[src/rtl/if_fetch_stage.sv]
// ============================================================================
// if_fetch_stage
// ----------------------------------------------------------------------------
// Instruction-fetch stage of a 5-stage pipelined CPU.
//
// This stage owns the program counter and presents it directly to the
// instruction memory. The memory returns its word combinationally in the same
// cycle, and the stage registers that word into the IF/ID pipeline register.
//
// Each cycle the stage does one of the following, in priority order:
//   redirect : Load the aligned redirect target into the PC and put a bubble
//              into IF/ID. This wins over stall and over every state.
//   boot     : In the first cycle after reset, do not fetch. IF/ID stays a
//              bubble.
//   halt     : After a HALT word retires, keep the PC and keep putting
//              bubbles into IF/ID until a redirect arrives.
//   stall    : Hold the PC and IF/ID unchanged.
//   advance  : Latch the fetched word into IF/ID and step the PC by 4. If
//              the word is HALT, the PC stays where it is and the stage
//              enters S_HALT.
//
// Optional feature, enabled by the macro IF_PERF_CNT_EN:
//   This adds the saturating 32-bit counters fetch_count and bubble_count.
//   fetch_count counts advances. bubble_count counts bubble cycles and stall
//   hold cycles.
// ============================================================================

module if_fetch_stage #(
  parameter int unsigned          ADDR_W     = 64,
  parameter int unsigned          INSTR_W    = 32,
  parameter logic [ADDR_W-1:0]    RESET_PC   = '0,
  parameter logic [INSTR_W-1:0]   HALT_INSTR = 32'hD4400000
) (
  input  logic                clk,
  input  logic                reset,
  input  logic                stall,
  input  logic                redirect,
  input  logic [ADDR_W-1:0]   redirect_target,
  output logic [ADDR_W-1:0]   imem_addr,
  input  logic [INSTR_W-1:0]  imem_rdata,
  output logic [ADDR_W-1:0]   ifid_pc,
  output logic [INSTR_W-1:0]  ifid_instr,
  output logic                ifid_valid,
  output logic                halted
`ifdef IF_PERF_CNT_EN
  ,
  output logic [31:0]         fetch_count,
  output logic [31:0]         bubble_count
`endif
);

  // --------------------------------------------------------------------------
  // Types and state
  // --------------------------------------------------------------------------
  typedef enum logic [1:0] {
    S_BOOT = 2'd0,
    S_RUN  = 2'd1,
    S_HALT = 2'd2
  } state_e;

  state_e               state_q, state_d;
  logic [ADDR_W-1:0]    pc_q, pc_d;
  logic [ADDR_W-1:0]    ifid_pc_q, ifid_pc_d;
  logic [INSTR_W-1:0]   ifid_instr_q, ifid_instr_d;
  logic                 ifid_valid_q, ifid_valid_d;

  // Per-cycle event strobes. These feed the optional counters and help
  // when reading waveforms.
  logic                 advance;
  logic                 hold_or_bubble;

  // Aligned redirect target. Instructions are word aligned, so the two
  // low bits of the target are dropped.
  logic [ADDR_W-1:0]    redirect_pc;
  logic                 unused_target_lsbs;

  assign redirect_pc        = {redirect_target[ADDR_W-1:2], 2'b00};
  assign unused_target_lsbs = ^redirect_target[1:0];

  // --------------------------------------------------------------------------
  // Next-state and IF/ID update logic
  // --------------------------------------------------------------------------
  // Choose one action for this cycle (redirect > boot/halt > stall > advance).
  always_comb begin
    // NOTE: every signal assigned in this block gets a default value first.
    // Without the defaults, a path that leaves a signal unassigned would make
    // synthesis infer a latch.
    state_d        = state_q;
    pc_d           = pc_q;
    ifid_pc_d      = ifid_pc_q;
    ifid_instr_d   = ifid_instr_q;
    ifid_valid_d   = ifid_valid_q;
    advance        = 1'b0;
    hold_or_bubble = 1'b0;

    if (redirect) begin
      // Redirect from any state. The word fetched this cycle is discarded,
      // and ifid_pc keeps the PC of the last real instruction.
      pc_d           = redirect_pc;
      ifid_instr_d   = '0;
      ifid_valid_d   = 1'b0;
      state_d        = S_RUN;
      hold_or_bubble = 1'b1;
    end else begin
      unique case (state_q)
        S_BOOT: begin
          // First cycle out of reset: no fetch, and IF/ID stays a bubble.
          ifid_instr_d   = '0;
          ifid_valid_d   = 1'b0;
          state_d        = S_RUN;
          hold_or_bubble = 1'b1;
        end

        S_RUN: begin
          if (stall) begin
            // The hazard unit holds PC and IF/ID exactly as they are.
            hold_or_bubble = 1'b1;
          end else begin
            advance      = 1'b1;
            ifid_pc_d    = pc_q;
            ifid_instr_d = imem_rdata;
            ifid_valid_d = 1'b1;
            if (imem_rdata == HALT_INSTR) begin
              // The HALT word still retires. Fetch freezes on its address.
              state_d = S_HALT;
            end else begin
              // The PC wraps naturally modulo 2^ADDR_W.
              pc_d = pc_q + ADDR_W'(4);
            end
          end
        end

        S_HALT: begin
          // Stall is ignored here. Only a redirect or reset leaves this
          // state.
          ifid_instr_d   = '0;
          ifid_valid_d   = 1'b0;
          hold_or_bubble = 1'b1;
        end

        default: begin
          state_d = S_BOOT;
        end
      endcase
    end
  end

  // --------------------------------------------------------------------------
  // State, PC and IF/ID registers
  // --------------------------------------------------------------------------
  // Register the state, PC and IF/ID. Reset is asynchronous.
  always_ff @(posedge clk or posedge reset) begin
    // NOTE: use non-blocking assignments for sequential state, so that every
    // register samples its next value from the pre-edge values.
    if (reset) begin
      state_q      <= S_BOOT;
      pc_q         <= RESET_PC;
      ifid_pc_q    <= '0;
      ifid_instr_q <= '0;
      ifid_valid_q <= 1'b0;
    end else begin
      state_q      <= state_d;
      pc_q         <= pc_d;
      ifid_pc_q    <= ifid_pc_d;
      ifid_instr_q <= ifid_instr_d;
      ifid_valid_q <= ifid_valid_d;
    end
  end

  // --------------------------------------------------------------------------
  // Outputs
  // --------------------------------------------------------------------------
  assign imem_addr  = pc_q;
  assign ifid_pc    = ifid_pc_q;
  assign ifid_instr = ifid_instr_q;
  assign ifid_valid = ifid_valid_q;
  assign halted     = (state_q == S_HALT);

`ifdef IF_PERF_CNT_EN
  // --------------------------------------------------------------------------
  // Optional saturating performance counters
  // --------------------------------------------------------------------------
  logic [31:0] fetch_count_q;
  logic [31:0] bubble_count_q;

  // Count advances and bubble/hold cycles. Each counter sticks at all-ones
  // and is cleared only by reset.
  always_ff @(posedge clk or posedge reset) begin
    if (reset) begin
      fetch_count_q  <= '0;
      bubble_count_q <= '0;
    end else begin
      if (advance && (fetch_count_q != 32'hFFFF_FFFF)) begin
        fetch_count_q <= fetch_count_q + 32'd1;
      end
      if (hold_or_bubble && (bubble_count_q != 32'hFFFF_FFFF)) begin
        bubble_count_q <= bubble_count_q + 32'd1;
      end
    end
  end

  assign fetch_count  = fetch_count_q;
  assign bubble_count = bubble_count_q;
`endif

endmodule
[config.mk]
export PLATFORM = ihp-sg13g2
export DESIGN_NAME = if_fetch_stage
export DESIGN_NICKNAME = d
export VERILOG_FILES = /design/src/rtl/if_fetch_stage.sv
export SDC_FILE = /design/constraint.sdc
export NUM_CORES = 1
export LEC_CHECK = 0
export BUFFER_PORTS_ARGS = -buffer_cell sg13g2_buf_2
export CAP_MARGIN = 0
export CORE_AREA = 22 22 186 189
export CTS_BUF_LIST = sg13g2_buf_8
export CTS_CLUSTER_DIAMETER = 120
export DETAILED_ROUTE_END_ITERATION = 8
export DIE_AREA = 0 0 208 211
export PLACE_DENSITY = 0.82
export SYNTH_ARGS = -nofsm -noshare
export SYNTH_HDL_FRONTEND = slang
export SYNTH_SLANG_ARGS = --single-unit
[constraint.sdc]
create_clock -name clk -period 5.64 [get_ports clk]
set_clock_uncertainty 0.15 [all_clocks]
set_input_delay 1.692 -clock clk [delete_from_list [all_inputs] [get_ports clk]]
set_output_delay 1.692 -clock clk [all_outputs]
set_load 0.01 [all_outputs]
==> results of run 1 <==
[cell type report]
class / count / area share (%)
repair buffers: 344 / 16.9
multi-input cells: 456 / 30.2
inverters: 50 / 1.57
clock inverters: 1 / 0.0311
flip-flops and latches: 159 / 44.5
clock buffers: 49 / 6.61
tie cells: 4 / 0.166
[layer usage]
| metal | routed length (um) | global-route usage, % |
|---|---|---|
| Metal2 | 16500 | 23.7 |
| Metal3 | 15400 | 16.3 |
| Metal4 | 937 | 0.300 |
| Metal5 | 0 | 0 |
[logic make-up (layout without fill, tap and decap cells)]
kind of cell | Yosys count | after routing | share of synthesized area (%)
simple gates | 235 | 235 | 16.8
flops | 159 | 159 | 55.9
buf+inv | 110 | 444 | 6.07
compound gates | 101 | 101 | 7.02
xor+xnor | 60 | 60 | 6.26
mux | 60 | 60 | 7.85
other cells | 1 | 4 | 0.0521
[cell usage after synthesis (all sizes together)]
master / n
a21oi: 2
a22oi: 34
and2: 5
and3: 2
and4: 1
buf: 60
dfrbpq: 159
inv: 50
mux2: 60
nand2: 83
nand2b: 4
nand3: 16
nand3b: 1
nand4: 26
nor2: 14
nor2b: 5
nor3: 20
nor4: 52
o21ai: 65
or2: 4
or4: 2
tielo: 1
xnor2: 51
xor2: 9
[flip-flops by register name, summed over array words and instances (netlist names)]
register    count
imem_addr      62
ifid_valid      1
ifid_instr     32
state_q         2
ifid_pc        62
[path summary, 6_finish.rpt]
path	start	to	slack, ns	cells after the start
min in group asynchronous	reset	imem_addr[20]	1.58	2
worst min register to register	ifid_pc[9]	ifid_pc[9]	0.13	2
worst min-delay path	ifid_pc[9]	ifid_pc[9]	0.13	2
worst max register to register	imem_addr[10]	imem_addr[56]	3.10	8
max in group asynchronous	reset	ifid_pc[58]	2.73	6
worst max-delay path	imem_rdata[5]	imem_addr[30]	1.87	9
[worst max-delay path, stage by stage]
cell,delay (ns)
buf_2,0.06
nor4_1,0.17
nand4_1,0.17
nor4_1,0.82
buf_1,0.34
buf_1,0.22
nor3_1,0.11
xnor2_1,0.11
o21ai_1,0.10
[through the flow]
| step | hold slack (ns) | cells |
|---|---|---|
| detailed placement | 0.126 | 1013 |
| CTS | 0.135 | 1063 |
| finish | 0.132 | 1063 |
| global placement | 0.122 | 1013 |
| global route | 0.152 | 1063 |
| floorplan | 0.138 | 729 |
[report_power, final]
part           total, mW  internal, mW  switching [mW]
Clock              0.973         0.635           0.337
Sequential          1.74          1.67          0.0696
Combinational      0.316         0.158           0.158
==> results.yml, run 1 <==
global_route:
  grt_max_degree: 17
  grt_usage_pct: 9.91
  grt_antenna_before_repair: 0
  grt_pass1_wl_um: 49000
  grt_pass1_vias: 6595
  grt_overflow: 0
worst_hold_path:
  hold_path_class: "reg2reg"
power:
  total_power_mw: 3.03
  cellPowerDensity_mw_per_mm2: 173
  leakage_nw: 738
  vdd_ir_drop_max_uv: 2950
clock_network:
  cts_tree: "done"
  path_clk_slew_ns: 0.03
  postCtsSetupRepairBufs: 0
  cts_sinks: 159
  clk_path_buf_depth: 3
  clock_latency_ns: 0.31
  htree_levels: 5
  root_buffer: "buf_8"
  cts_hold_buffers: 0
  numCtsBuffers: 49
  cts_resized: 0
placed_design:
  postPlaceCellArea_mm2: 0.0163
  dp_hpwl_um: 26500
  io_buffers: 255
  gp_congestion: 0.621
  dp_slack_ns: 1.45
route:
  drc: 0
  wl_um: 32800
  viasPerCell: 6.04
  drt-initial-drc-count: 316
  detail-route-antenna-nets: 0
  vias: 6422
  drt_first_pass_iters: 4
  wire_per_inst_um: 30.9
logic_synthesis:
  synth_seq_cells: 159
  synthTopCellsByArea: "dfrbpq_1 56%, mux2_1 7.6%, xnor2_1 5.3%"
  synth_area_per_cell_um2: 19.2
  syn_area_mm2: 0.0139
  synth_top_cell_area_share_pct: 55.9
  syn_inst: 726
  yosys.area.top_type: "dfrbpq_1"
  ys_seq_area_share_pct: 55.9
  synth.yosys.warnings: 1
  ys_types: 33
layout:
  mostFrequentLayoutCell: "buf_2"
  area_delta_synth_final_pct: 25.7
  final_cell_mix: "257 x buf_2, 159 x dfrbpq_1, 87 x buf_1"
  multi_input_area_mm2: 0.00528
  seq_area_mm2: 0.00779
  antenna_cells: 0
  utilization_pct: 64.3
  fin_nets: 1164
  drive_above_1_share_pct: 31.1
  post-route-cell-area_mm2: 0.0175
  fill_cells: 1295
die:
  die_y_um: 211
  pin_count: 262
  start_util_pct: 51.1
  die_area_mm2: 0.0439
  die_w_um: 208
  tapCellCount: 0
  core.rowCount: 44
  core-area_mm2: 0.0272
sta:
  hold_viol_final: 0
  rsz0062_at_grt: "no"
  drv_fanout: 1
  final.min_clock_period_ns: 3.77
  setup_viol: 0
  fin_setup_tns_ns: 0
  max_freq_mhz: 265
  max_slew_margin_pct: 60.5
  min_period_over_period_pct: 66.8
  worst_slew_pin_slew_ns: 0.991
  fin_ws_ns: 1.87
  slew_viol_final: 0
worst_setup_path:
  cp.arrival_ns: 3.79
  critPathLaunchType: "input port"
  crit_required_ns: 5.66
  crit_fanout: 8
  crit_path_end_kind: "flop"
  crit_type: "in2reg"
run_status:
  outcome: "finished, violations left"
  violations: "max-fanout violations"
run:
  drv_cap: 0
No activity file was read; power rests on OpenSTA's default activity.
==> inputs of run 2 (changes only) <==
Clock period 5.64 ns to 3.9 ns, I/O delays scaled along.
==> run 2 against run 1 <==
The flow still finishes with violations (max-fanout violations). Global-route usage grew 0.067 points. First-iteration DRC count grew 12%. Non-clock buffer count is the same.
==> results.yml, run 2 (synthesis gave the netlist of run 1 again) <==
worst_setup_path:
  crit_type: "in2reg"
  critPathLaunchType: "input port"
  crit_chain: "buf_2 -> nor4_1 -> nand4_1 -> nor4_1 -> buf_1 -> buf_1 -> buf_1 -> nor4_1 -> xnor2_1 -> o21ai_1"
  path_buf_inv: 4
  max_stage_delay_ns: 0.26
  worstReg2RegStart: "imem_addr[10]"
  cp.arrival_ns: 2.86
  crit_slowest_cell: "buf_1"
  crit_fanout: 8
  rrSetupSlack_ns: 1.36
  crit_family: "buffers and inverters"
  cp-startpoint: "imem_rdata[5]"
  crit_path_end_kind: "flop"
  crit_required_ns: 3.91
clock_network:
  cts_hold_buffers: 0
  htree_levels: 5
  cts_resized: 0
  cts_sinks: 159
  postCtsSetupRepairBufs: 0
  clk_path_buf_depth: 3
  cts_tree: "done"
  numCtsBuffers: 49
  path_clk_slew_ns: 0.02
  root_buffer: "buf_8"
  clock_latency_ns: 0.31
layout:
  fin_nets: 1164
  antenna_cells: 0
  mostFrequentLayoutCell: "buf_2"
  drive_above_1_share_pct: 31.4
  final_cell_mix: "258 x buf_2, 159 x dfrbpq_1, 85 x buf_1"
  area_delta_synth_final_pct: 25.7
  stdcell_count: 1063
global_route:
  grt_usage_pct: 9.97
  grt_pass1_wl_um: 49000
  grt_max_degree: 17
  grt_pass1_vias: 6593
  grt_antenna_before_repair: 0
  grt_overflow: 0
sta:
  rsz0062_at_grt: "no"
  final.min_clock_period_ns: 2.85
  slew_viol_final: 0
  min_period_over_period_pct: 73.0
  setup_viol: 0
  fin_setup_tns_ns: 0
  hold_viol_final: 0
  hold_ws_ns: 0.132
  max_slew_margin_pct: 78.8
  worst_slew_pin_slew_ns: 0.531
  drv_fanout: 1
  max_freq_mhz: 351
run_status:
  violations: "max-fanout violations"
  outcome: "finished, violations left"
run:
  drv_cap: 0
worst_hold_path:
  hold_path_class: "reg2reg"
  worstHoldStart: "ifid_pc[28]"
placed_design:
  io_buffers: 255
  dpl.cell_count: 1013
  dp_hpwl_um: 26700
  gp_congestion: 0.620
die:
  core.rowCount: 44
  tapCellCount: 0
  die_w_um: 208
  die_area_mm2: 0.0439
  core-area_mm2: 0.0272
  die_y_um: 211
  start_util_pct: 51.1
  pin_count: 262
power:
  leakage_nw: 740
  cellPowerDensity_mw_per_mm2: 250
  vdd_ir_drop_max_uv: 3510
route:
  detail-route-antenna-nets: 0
  wire_per_inst_um: 31.1
  vias: 6395
  drc: 0
  viasPerCell: 6.02
  drt-initial-drc-count: 355
  wl_um: 33100
  drt_first_pass_iters: 5
run 2: report_power, final:
group | internal, mW | switching (mW)
logic | 0.229 | 0.228
clock network | 0.919 | 0.485
registers | 2.42 | 0.100
run 2: through the flow:
step           power [mW]  utilization, %  instance area (um^2)  setup WS [ns]
2_1_floorplan        2.74               -                 13900          0.993
6_report             4.38            64.3                 17500           1.05
3_3_place_gp         2.98            60.1                 16300          0.757
3_5_place_dp         3.00            60.1                 16300          0.708
5_1_grt              4.53            64.3                 17500          0.927
4_1_cts              4.41            64.3                 17500           1.03
run 2: area by class of cell:
class                      instances  area [um^2]
clock inverter                     1         5.44
multi-input combinational        456         5280
clock buffer                      49         1160
fill                            1280         9710
tie                                4         29.0
timing repair buffer             344         2970
inverter                          50          276
sequential                       159         7790
run 2: per-layer routing:
metal	GRT usage, %	wire length (um)	vias up	share of wire, %
Metal5	0	5	-	0.015
Metal4	0.530	1080	2	3.3
Metal3	16.4	15400	156	47
Metal2	23.7	16600	2908	50
Metal1	-	-	3329	-
run 2: worst paths after layout:
path	to	cells past startpoint
worst min-delay path	ifid_pc[28]	2
worst max register to register	imem_addr[57]	7
max in group asynchronous	imem_addr[53]	6
worst min register to register	ifid_pc[28]	2
worst max-delay path	imem_addr[33]	10
min in group asynchronous	ifid_pc[17]	2
run 2: tightest hold or removal path: stages (launching register included):
cell and delay, ns:
dfrbpq_1 0.17, nand2_1 0.04, o21ai_1 0.04
